File: src/rtl/pair_buffer4.sv
// Pairs consecutive input words into {O0,O1} operands and queues up to two
// complete pairs in a 2-entry FIFO ahead of a two-input downstream operator.
module pair_buffer4 #(
  parameter int WIDTH = 4
) (
  input  logic             CLK,
  input  logic             ASYNCRESET,
  input  logic [WIDTH-1:0] I,
  input  logic             I_valid,
  output logic             I_ready,
  input  logic             flush,
  output logic [WIDTH-1:0] O0,
  output logic [WIDTH-1:0] O1,
  output logic             O_valid,
  input  logic             O_ready,
  output logic [1:0]       count,
  output logic             half
);

  logic             r_half;
  logic [WIDTH-1:0] r_hold;
  logic [WIDTH-1:0] r_mem0 [2];
  logic [WIDTH-1:0] r_mem1 [2];
  logic             r_wptr;
  logic             r_rptr;
  logic [1:0]       r_count;

  logic             w_in_xfer;
  logic             w_push;
  logic             w_pop;
  logic             w_show;

  assign I_ready   = !flush && (!r_half || (r_count != 2'd2));
  assign O_valid   = (r_count != 2'd0);
  assign w_in_xfer = I_valid && I_ready;
  assign w_push    = w_in_xfer && r_half;
  assign w_pop     = O_valid && O_ready;

  // When empty, the slot behind the read pointer still holds the last popped
  // pair, and a push always lands on the read pointer, so it is never
  // overwritten while displayed.
  assign w_show = O_valid ? r_rptr : ~r_rptr;
  assign O0     = r_mem0[w_show];
  assign O1     = r_mem1[w_show];
  assign count  = r_count;
  assign half   = r_half;

  always_ff @(posedge CLK or posedge ASYNCRESET) begin
    if (ASYNCRESET) begin
      r_half    <= 1'b0;
      r_hold    <= '0;
      r_mem0[0] <= '0;
      r_mem0[1] <= '0;
      r_mem1[0] <= '0;
      r_mem1[1] <= '0;
      r_wptr    <= 1'b0;
      r_rptr    <= 1'b0;
      r_count   <= 2'd0;
    end else begin
      if (flush) begin
        r_half <= 1'b0;
      end else if (w_in_xfer) begin
        if (r_half) begin
          r_mem0[r_wptr] <= r_hold;
          r_mem1[r_wptr] <= I;
          r_wptr         <= ~r_wptr;
          r_half         <= 1'b0;
        end else begin
          r_hold <= I;
          r_half <= 1'b1;
        end
      end
      if (w_pop) begin
        r_rptr <= ~r_rptr;
      end
      case ({w_push, w_pop})
        2'b10:   r_count <= r_count + 2'd1;
        2'b01:   r_count <= r_count - 2'd1;
        default: r_count <= r_count;
      endcase
    end
  end

endmodule
File: config.mk
export PLATFORM = asap7
export DESIGN_NAME = pair_buffer4
export DESIGN_NICKNAME = d
export VERILOG_FILES = /design/src/rtl/pair_buffer4.sv
export SDC_FILE = /design/constraint.sdc
export NUM_CORES = 1
export LEC_CHECK = 0
export BUFFER_PORTS_ARGS = -buffer_cell BUFx3_ASAP7_75t_R
export CAP_MARGIN = 20
export CORE_MARGIN = 0.5
export CORE_UTILIZATION = 40
export CORNER = TC
export CTS_BUF_LIST = BUFx4_ASAP7_75t_R
export DETAILED_ROUTE_END_ITERATION = 10
export GPL_TIMING_DRIVEN = 1
export PLACE_DENSITY = 0.63
export SLEW_MARGIN = 20
export SYNTH_ARGS = -nofsm -noshare
export SYNTH_HDL_FRONTEND = slang
export SYNTH_SLANG_ARGS = --single-unit
File: constraint.sdc
# times in ps, capacitances in fF
create_clock -name CLK -period 520 [get_ports CLK]
set_clock_uncertainty 5 [all_clocks]
set_input_delay 104 -clock CLK [delete_from_list [all_inputs] [get_ports CLK]]
set_output_delay 104 -clock CLK [all_outputs]
set_load 2 [all_outputs]
== Yosys cells after proc, flatten, opt, wreduce, memory -nomap -nowiden ==
Index checks and enable logic that the tools add are counted.

* Add/sub/neg operators: 2
* $lt $le $gt $ge: 3
* Equal/unequal tests: 3
* Mux-type cells: 15
* Bitwise gates (word level): 6
* Reductions and logical operators: 13

{| class="wikitable"
|+ Operators by type and width
! operator !! count
|-
| $mux W4 || 7
|-
| $bwmux W8 || 2
|-
| $reduce_and A3 Y1 || 2
|-
| $reduce_bool A2 Y1 || 3
|-
| $logic_and A1 B1 Y1 || 5
|-
| $demux W4 S1 || 1
|-
| $ge A2 B2 Y1 const B || 2
|-
| $mux W1 || 4
|-
| $not A1 Y1 || 4
|-
| $not A1 Y2 || 2
|-
| $pmux W2 S2 || 1
|-
| $add A2 B1 Y2 const B || 1
|-
| $eq A2 B1 Y1 const B || 1
|-
| $eq A2 B2 Y1 const B || 1
|-
| $logic_not A1 Y1 || 2
|-
| $lt A2 B1 Y1 const B || 1
|-
| $ne A2 B2 Y1 const B || 1
|-
| $sub A2 B1 Y2 const B || 1
|-
| $logic_or A1 B1 Y1 || 1
|}

* Register bits after elaboration: 25
* Bits of input ports: 9
* Output and inout bits: 13
* Word-level logic and storage cells: 51

== Depth between registers and ports, before layout ==
Gate-level depths: netlist of the first run.

* Depth after elaboration: 7
* Gate-level depth with buffers: 5
* Mapped depth without buffers: 4

== Worst setup path after synthesis of the first run ==
No wires, ideal clock.

* Path type: reg-to-output
* Start: register r_count[0], in the netlist count[0]
* End: output O0[0]
* Arrival time: 205.7 ps
* Data required time: 411.0 ps
* Path slack: 205.3 ps
* Stages on the path, launching flop included: 6
* Path buffers: 1
* Path through: DFFASRHQNx1 -> NAND2x2 -> XOR2x1 -> BUFx6f -> AND2x4 -> AOI21x1

* Longest elaborated chain between the ends: 6

{| class="wikitable"
|+ Ends and longest elaborated chain
! element !! line !! RTL
|-
| start: declaration || 26 || <nowiki>logic [1:0] r_count;</nowiki>
|-
| start signal: assignment || 77 || <nowiki>2'b10: r_count <= r_count + 2'd1;</nowiki>
|-
| start signal: assignment || 78 || <nowiki>2'b01: r_count <= r_count - 2'd1;</nowiki>
|-
| start signal: assignment || 79 || <nowiki>default: r_count <= r_count;</nowiki>
|-
| $reduce_bool A2 Y1 || 34 || <nowiki>assign O_valid = (r_count != 2'd0);</nowiki>
|-
| net O_valid || 14 || <nowiki>output logic O_valid,</nowiki>
|-
| $mux W1 || 42 || <nowiki>assign w_show = O_valid ? r_rptr : ~r_rptr;</nowiki>
|-
| $not A1 Y2 (implied by the code) || 43 || <nowiki>assign O0 = r_mem0[w_show];</nowiki>
|-
| $mux W4 (implied by the code) (3 in a row) || 43 ||
|-
| end: declaration || 12 || <nowiki>output logic [WIDTH-1:0] O0,</nowiki>
|}

The timed path passes the listed nets, and every way through them passes these cells. The select of a mux whose other input is x is not followed.

== Final worst setup path of the first run ==
* Start: register r_count[0], in the netlist count[0]
* End: output O0[1]

* Longest elaborated chain between the ends: 6

{| class="wikitable"
|+ Ends and longest elaborated chain
! element !! line
|-
| $reduce_bool A2 Y1 || 34
|-
| $mux W1 || 42
|-
| $not A1 Y2 (implied by the code) || 43
|-
| $mux W4 (implied by the code) (3 in a row) || 43
|}

Every way passes these cells. The select of a mux whose other input is x is not followed.

==> metrics.txt, run 1 <==
status finished, final reports clean; hold path startpoint flush; Yosys warnings 1; number of synthesized register bits 25; hold_buf cts 0; number of CTS-inserted buffers 3; TritonCTS clock tree built; Slowest-stage cell, CP DFFASRHQNx1; post-DP HPWL 241 um; CORE AREA 46.7 sq um; M3 WL 163 um; minimum clock period 423 ps; cts repair resizes 0; M4 wire len 26 um; via count 1303; flop2flop setup slack 275 ps; port bufs 21; ys async rst share 100%; CP arrival 314 ps; fmax 2370 MHz; Top delay family on crit path flip-flops; Vias/cell 5.90; Routed Antenna Nets 0; pwr dens 10300 mW/mm^2; Setup Total Neg Slack 0 ps; Finish-stage setup viols 0; area leader, netlist DFFASRHQNx1; final instance area 23.6 sq um; relative slew slack 31.9%; Least-Margin Pin Slew 218 ps; # DRC 0; worst hold endpoint half; 1st-pass router iterations 2; Hold Path Depth 2; Die Height 7.97 um; initial core utilization 41.6%; detailed-route wire length 339 um; max-cap violation count 0; CP required 411 ps; Seq/Total Area, Yosys 48.8%; Placement Cell Area 23.2 sq um; Routed M2 length 137 um; Final nets 181; count of cell types in the netlist 26; clk buf depth 2; H-tree levels 1; row cnt 25; I/O pins 22; Peak VDD IR 1880 uV; largest net degree at the start of global routing 26; antenna cells 0; share of cells above drive strength 1 38.6%; synthesis-to-layout area growth 21.4%; overall fraction of global-route tracks in use 7.40%; area of the mapped netlist 19.4 sq um; max-slew violation count 0; GPL Wtd Cong 0.501; Final period util 81.3%; post-CTS setup buffer count 0; CTS root buffer BUFx4; Design Power 0.242 mW; Pleak 16.2 nW; top fanout value on the critical path 12; WS Path Type reg2out; synth top area cells DFFASRHQNx1, OA21x2, AOI21x1, NAND2x1, AO21x1; Post-synth top flop DFFASRHQNx1; initial drt markers 49; Hold/Removal Path Class in2reg; Crit path buffers/inverters 1; Final Hold Vio Count 0; crit-path max cell delay 89 ps; average cell area after synthesis 0.152 sq um; reg-to-reg endpoint r_mem1[0]; CP Cell Sequence NAND2x2, XOR2x1, AND2x2, AOI21x1, BUFx3; Synth Instances 128; Synth top area share 48.8%; clk sinks 25; Critical Path Source Type flip-flop; die area 63.4 sq um; vias in the first global route 1173; Worst R2R Start count[1]; unrepaired setup endpoints after global routing false; grt ovf 0; R2R cell count 4; worst skew pair latency 54 ps; routed len/inst 1.53 um; clock slew at reported path FFs 26 ps; DIE WIDTH 7.97 um; Final Util 50.5%; crit path capture type output port; first-pass GRT wire length 559 um
-- layout by cell type (no fill, tap or decap) --
cell and instances:
AND2x2 5, AND2x4 2, AND3x1 5, AO21x1 7, AO221x1 1, AOI211x1 1
AOI21x1 14, BUFx3 21, BUFx4 4, DFFASRHQNx1 25, INVx1 11, INVx2 3
INVx3 1, NAND2x1 8, NAND2x2 2, NOR2x1 2, NOR2x2 1, OA211x2 2
OA21x2 22, OR3x1 5, OR3x2 1, TIEHIx1 25, XNOR2x2 2, XOR2x1 1
-- routing by layer --
| metal | up-vias | share of wire, % | GRT usage (%) |
|---|---|---|---|
| M7 | - | 0 | 0 |
| M6 | 0 | 0 | 0 |
| M5 | 0 | 3.8 | 2.60 |
| M4 | 15 | 7.7 | 2.00 |
| M3 | 57 | 48 | 13.5 |
| M2 | 748 | 40 | 18.1 |
| M1 | 483 | - | - |
-- metrics by stage --
step	hold slack [ps]	setup slack [ps]	cells
2_1_floorplan	53.9	205	152
3_3_place_gp	55.8	161	217
3_5_place_dp	56.0	158	217
4_1_cts	54.2	96.1	221
5_1_grt	53.9	86.2	221
6_report	54.0	97.5	221
-- how the worst max path moves through the flow --
stage             to  startpoint  slack, ps  cells after the start
2_1_floorplan  O0[0]    count[0]        205                      5
3_3_place_gp   O0[1]    count[0]        161                      5
3_5_place_dp   O0[1]    count[0]        158                      5
4_1_cts        O0[1]    count[0]         96                      5
5_1_grt        O0[1]    count[0]         86                      5
6_report       O0[1]    count[0]         97                      5
-- sequential cells by signal (all words and copies together), names as in the netlist --
name	cells
half	1
r_wptr	1
r_mem0	8
r_hold	4
count	2
r_mem1	8
r_rptr	1
-- synthesized netlist by cell type, types with 2 or more instances --
| cell | instances |
|---|---|
| AND2x2 | 5 |
| DFFASRHQNx1 | 25 |
| XNOR2x2 | 2 |
| OA211x2 | 2 |
| AND3x1 | 5 |
| AND2x4 | 2 |
| NAND2x1 | 8 |
| AO21x1 | 7 |
| OA21x2 | 22 |
| NOR2x1 | 2 |
| BUFx3 | 3 |
| INVx2 | 3 |
| NAND2x2 | 2 |
| INVx1 | 11 |
| OR3x1 | 5 |
| AOI21x1 | 14 |
-- logic make-up after synthesis --
kind of cell / Yosys count / synth area share [%]
compound gates: 47 / 26.0
simple gates: 31 / 15.6
flops: 25 / 48.8
buf+inv: 21 / 6.84
xor+xnor: 3 / 2.55
other cells: 1 / 0.225
-- worst register-to-register path: cells and delay by family, from the launching register on --
| family | cells | stage delay [ps] |
|---|---|---|
| AO/OA/AOI/OAI | 2 | 84 |
| buffers and inverters | 1 | 19 |
| flip-flops | 1 | 82 |
| AND/OR/NAND/NOR | 1 | 41 |
-- where the power goes --
part	internal [mW]	switching, mW	total, mW
clock network	0.0139	0.0173	0.0312
registers	0.0844	0.0162	0.101
logic	0.0594	0.0510	0.110
total	0.158	0.0845	0.242
-- layout make-up --
class,count,area [sq um]
Tie cell,25,1.09
Multi-Input combinational cell,81,8.56
Fill cell,245,23.1
Clock buffer,4,0.408
Sequential cell,25,9.48
Inverter,15,0.729
Tap cell,50,1.46
Timing Repair Buffer,21,1.84
No activity file was read; power rests on OpenSTA's default activity.
==> run 2, diff against run 1 <==
- clock period: 520 -> 400 ps (I/O delays scaled with it)
==> run 2 against run 1 <==
Net effect: setup slack got worse by 75 ps; core utilization about the same; register-to-register slack got worse by 120 ps; sequential cell count is the same; first-iteration DRC count rose by 16%; cell count is the same; routed wire length grew 1.5%; design area about the same; combinational power is 32% higher; largest power group unchanged.
==> metrics.txt, run 2 (synthesized netlist as in run 1, its figures left out) <==
Register Area 9.48 sq um (unchanged); worst skew pair latency 54 ps (about the same); post-DP HPWL 240 um (was 241 um); Top delay family on crit path flip-flops (unchanged); Pleak 16.2 nW (about the same); CTS root buffer BUFx4 (unchanged); first-pass GRT wire length 568 um (was 559 um); share of cells above drive strength 1 39.2% (was 38.6%); antenna cells 0 (unchanged); minimum clock period 377 ps; commonest cells after routing, fill and taps aside DFFASRHQNx1, TIEHIx1, OA21x2 (unchanged); crit-path max cell delay 88 ps (was 89 ps); post-CTS setup buffer count 0 (unchanged); Final nets 181 (unchanged); Critical Path Source Type flip-flop (unchanged); hold_buf cts 0 (unchanged); final instance area 23.5 sq um (was 23.6 sq um); max-slew violation count 0 (unchanged); Design Power 0.315 mW (was 0.242 mW); Crit path buffers/inverters 1 (unchanged); top fanout value on the critical path 12 (unchanged); cts repair resizes 1 (was 0); max-cap violation count 0 (unchanged); non-filler cells, final 221 (unchanged); biggest regs r_mem0 x8, r_mem1 x8, r_hold x4 (unchanged); Die Height 7.97 um (unchanged); unrepaired setup endpoints after global routing false (unchanged); # fillers 240 (was 245); Final period util 94.4%; hold path startpoint flush (unchanged); WS Path Type reg2out (unchanged); port bufs 21 (unchanged); die area 63.4 sq um (unchanged); grt ovf 0 (unchanged); hold slack 29.9 ps (was 54.0 ps); H-tree levels 1 (unchanged); Multi-input gate area 8.54 sq um (was 8.56 sq um); Placement Cell Area 23.2 sq um (unchanged); detailed-route wire length 344 um (was 339 um); number of CTS-inserted buffers 3 (unchanged); 1st-pass router iterations 2 (unchanged); Final Hold Vio Count 0 (unchanged); via count 1304 (was 1303); largest net degree at the start of global routing 26 (unchanged); routed len/inst 1.56 um (was 1.53 um); clock slew at reported path FFs 26 ps (about the same); row cnt 25 (unchanged); CORE AREA 46.7 sq um (unchanged); Worst R2R Start count[1] (unchanged); GPL Wtd Cong 0.501 (unchanged); DIE WIDTH 7.97 um (unchanged); pwr dens 13400 mW/mm^2 (was 10300 mW/mm^2); initial core utilization 41.6% (unchanged); relative slew slack 31.6% (was 31.9%); Least-Margin Pin Slew 219 ps (was 218 ps); Setup Total Neg Slack 0 ps (unchanged); Routed Antenna Nets 0 (unchanged); Hold/Removal Path Class in2reg (unchanged); flop2flop setup slack 152 ps (was 275 ps); Slowest-stage cell, CP DFFASRHQNx1 (unchanged); placed cell count 217 (unchanged); TritonCTS clock tree built (unchanged); CP Launch Point count[0] (unchanged); vias in the first global route 1180 (was 1173); synthesis-to-layout area growth 21.3% (was 21.4%); CP arrival 292 ps (was 314 ps); Finish-stage setup viols 0 (unchanged); crit path capture type output port (unchanged); CP required 315 ps (was 411 ps); # DRC 0 (unchanged); clk buf depth 2 (unchanged); fmax 2650 MHz; initial drt markers 57 (was 49); clk sinks 25 (unchanged); overall fraction of global-route tracks in use 7.47% (was 7.40%); status finished, final reports clean (unchanged); CP Cell Sequence NAND2x2, XOR2x2, AND2x2, AOI21x1, BUFx3 (was NAND2x2, XOR2x1, AND2x2, AOI21x1, BUFx3); Peak VDD IR 2460 uV (was 1880 uV); Vias/cell 5.90 (about the same); I/O pins 22 (unchanged)
## run 2: path summary, 6_finish.rpt
kind,cells after the start,to
worst max register to register,4,r_mem1[0]
worst min register to register,1,r_mem0[4]
max in group asynchronous,2,r_wptr
worst min-delay path,2,half
min in group asynchronous,2,count[0]
worst max-delay path,5,O0[1]
## run 2: report_power, final
group | total (mW) | switching, mW | internal (mW)
sequential | 0.130 | 0.0205 | 0.110
combinational | 0.145 | 0.0666 | 0.0779
clock | 0.0406 | 0.0225 | 0.0181
## run 2: layout make-up
| class | count | share of cell area, % |
|---|---|---|
| tie | 25 | 4.64 |
| clock buffer | 4 | 1.73 |
| timing repair buffer | 21 | 7.80 |
| tap | 50 | 6.19 |
| inverter | 15 | 3.10 |
| sequential | 25 | 40.2 |
| multi-input combinational | 81 | 36.3 |
## run 2: metal layers
| layer | wire length [um] | share of wire [%] | vias up | global-route usage [%] |
|---|---|---|---|---|
| M2 | 143 | 42 | 747 | 18.2 |
| M5 | 11 | 3.2 | 0 | 2.24 |
| M1 | - | - | 485 | - |
| M7 | 0 | 0 | - | 0 |
| M4 | 18 | 5.2 | 17 | 1.66 |
| M6 | 0 | 0 | 0 | 0 |
| M3 | 171 | 50 | 55 | 14.3 |
## run 2: worst register-to-register path, stage by stage (launching register included)
cell         delay [ps]
DFFASRHQNx1          82
INVx2                19
AO21x1               51
NOR2x2               41
OA21x2               34
## run 2: metrics by stage
stage / util [%] / setup slack [ps]
final: 50.5 / 22.6
after global routing: 50.5 / 11.8
after CTS: 50.5 / 21.7
after detailed placement: 49.6 / 61.3
after global placement: 49.6 / 65.4
after floorplan: - / 109
==> run 3, diff against run 2 <==
- ABC_AREA: default -> 1
==> run 3 against run 2 <==
Net effect: clock-buffer cell count fell by 1; worst hold slack improved by 7.6 ps; routed wire length fell by 16%; synthesized area fell by 3.9%; register-to-register slack got worse by 44 ps; largest cell class unchanged; sequential cell count did not move.
==> metrics.txt, run 3 <==
die area 61.3 sq um (was 63.4 sq um); Final nets 177 (was 181); GPL Wtd Cong 0.492 (was 0.501); cts repair resizes 0 (was 1); Peak VDD IR 2470 uV (was 2460 uV); Hold/Removal Path Class in2reg (unchanged); largest net degree at the start of global routing 26 (unchanged); Final period util 95.2% (was 94.4%); antenna cells 0 (unchanged); average cell area after synthesis 0.153 sq um (was 0.152 sq um); DIE WIDTH 7.83 um (was 7.97 um); grt ovf 0 (unchanged); Setup Total Neg Slack 0 ps (unchanged); detailed-route wire length 289 um (was 344 um); Slowest-stage cell, CP DFFASRHQNx1 (unchanged); CP required 315 ps (about the same); Top delay family on crit path flip-flops (unchanged); Die Height 7.83 um (was 7.97 um); overall fraction of global-route tracks in use 6.71% (was 7.47%); TritonCTS clock tree built (unchanged); unrepaired setup endpoints after global routing false (unchanged); Crit path buffers/inverters 1 (unchanged); port bufs 21 (unchanged); count of cell types in the netlist 19 (was 26); max-slew violation count 0 (unchanged); vias in the first global route 1148 (was 1180); Post-synth top flop DFFASRHQNx1 (unchanged); status finished, final reports clean (unchanged); CP Cell Sequence NAND2x2, XNOR2x2, NOR2x1, AO21x1, BUFx3 (was NAND2x2, XOR2x2, AND2x2, AOI21x1, BUFx3); initial core utilization 40.9% (was 41.6%); Final Hold Vio Count 0 (unchanged); top fanout value on the critical path 16 (was 12); relative slew slack 33.4% (was 31.6%); area of the mapped netlist 18.6 sq um (was 19.4 sq um); number of CTS-inserted buffers 3 (unchanged); post-DP HPWL 209 um (was 240 um); WS Path Type reg2out (unchanged); I/O pins 22 (unchanged); max-cap violation count 0 (unchanged); minimum clock period 381 ps (was 377 ps); crit-path max cell delay 90 ps (was 88 ps); Design Power 0.398 mW (was 0.315 mW); clk sinks 25 (unchanged); hold_buf cts 0 (unchanged); 1st-pass router iterations 2 (unchanged); worst skew pair latency 54 ps (about the same); fmax 2630 MHz (was 2650 MHz); clk buf depth 2 (unchanged); Vias/cell 5.30 (was 5.90); CORE AREA 45.6 sq um (was 46.7 sq um); Seq/Total Area, Yosys 50.8% (was 48.8%); ys async rst share 100% (unchanged); crit path capture type output port (unchanged); post-CTS setup buffer count 0 (unchanged); Synth Instances 122 (was 128); most frequent cell after synthesis DFFASRHQNx1 (unchanged); CP arrival 296 ps (was 292 ps); Critical Path Source Type flip-flop (unchanged); commonest cells after routing, fill and taps aside DFFASRHQNx1, TIEHIx1, AO21x1, BUFx3 (was DFFASRHQNx1, TIEHIx1, OA21x2); CTS root buffer BUFx4 (unchanged); biggest regs r_mem0 x8, r_mem1 x8, r_hold x4 (unchanged); routed len/inst 1.33 um (was 1.56 um); Least-Margin Pin Slew 213 ps (was 219 ps); Yosys warnings 1 (unchanged); number of synthesized register bits 25 (unchanged); clock slew at reported path FFs 27 ps (was 26 ps); first-pass GRT wire length 503 um (was 568 um); area leader, netlist DFFASRHQNx1 (unchanged); initial drt markers 19 (was 57); # DRC 0 (unchanged); row cnt 25 (unchanged); pwr dens 17400 mW/mm^2 (was 13400 mW/mm^2); Synth top area share 50.8% (was 48.8%); via count 1150 (was 1304); H-tree levels 1 (unchanged); Post-synth top cells DFFASRHQNx1, AO21x1, INVx1, OAI21x1, NOR2x1 (was DFFASRHQNx1, OA21x2, AOI21x1); Finish-stage setup viols 0 (unchanged); share of cells above drive strength 1 24.0% (was 39.2%); synthesis-to-layout area growth 22.5% (was 21.3%); Routed Antenna Nets 0 (unchanged); Pleak 13.3 nW (was 16.2 nW); synth top area cells DFFASRHQNx1, OAI21x1, AO21x1, NOR2x1, XOR2x2 (was DFFASRHQNx1, OA21x2, AOI21x1, NAND2x1, AO21x1)
## run 3: cell types whose count changed after synthesis, sizes merged, moves of 4 or more
cell / previous run / this run
AND2: 7 / 0
AO21: 7 / 21
AOI21: 14 / 2
NOR2: 3 / 12
OA21: 22 / 1
OAI21: 0 / 16
OR3: 6 / 0
XOR2: 1 / 5
## run 3: per-layer routing
metal	up-vias	wire length [um]	share of wire (%)	global-route usage (%)
M1	451	-	-	-
M5	0	11	3.8	2.58
M4	15	14	4.8	1.47
M3	41	148	51	14.5
M7	-	0	0	0
M6	0	0	0	0
M2	643	114	39	14.0
## run 3: cells by family (layout without fill, tap and decap cells)
family	Yosys count	count (layout)	synth area share, %
simple gates	28	28	14.9
buf+inv	22	43	7.27
compound gates	40	40	21.7
other cells	1	25	0.235
xor+xnor	6	6	5.16
flops	25	25	50.8
## run 3: final timing paths
check / from / end / slack (ps) / cells past startpoint
max in group asynchronous: ASYNCRESET / r_mem0[5] / 285 / 2
setup reg to reg: count[1] / r_mem1[7] / 108 / 6
setup / recovery: count[0] / O0[2] / 19 / 5
hold reg to reg: r_hold[1] / r_mem0[1] / 58 / 1
min in group asynchronous: ASYNCRESET / r_hold[3] / 67 / 2
hold / removal: I[2] / r_hold[2] / 37 / 2
## run 3: area by class of cell
cell class,instances,area (sq um)
fill,253,22.7
sequential,25,9.48
multi-input combinational,74,7.77
timing repair buffer,21,1.84
tap,50,1.46
tie,25,1.09
inverter,18,0.846
clock buffer,3,0.306
clock inverter,1,0.0583
## run 3: power by group
part	internal [mW]	switching (mW)	leakage, nW
combinational	0.109	0.110	8.53
sequential	0.117	0.0259	4.32
clock	0.0144	0.0222	0.409
total	0.240	0.158	13.3
## run 3: stage by stage
| step | instances | setup slack (ps) | hold slack [ps] | utilization (%) | instance area (sq um) |
|---|---|---|---|---|---|
| after floorplan | 146 | 88.3 | 57.8 | - | 19.7 |
| after global placement | 213 | 84.3 | 60.7 | 49.3 | 22.5 |
| after detailed placement | 213 | 80.2 | 60.5 | 49.3 | 22.5 |
| after CTS | 217 | 17.8 | 37.3 | 50.1 | 22.8 |
| after global routing | 217 | 5.73 | 35.5 | 50.1 | 22.8 |
| final | 217 | 19.1 | 37.4 | 50.1 | 22.8 |
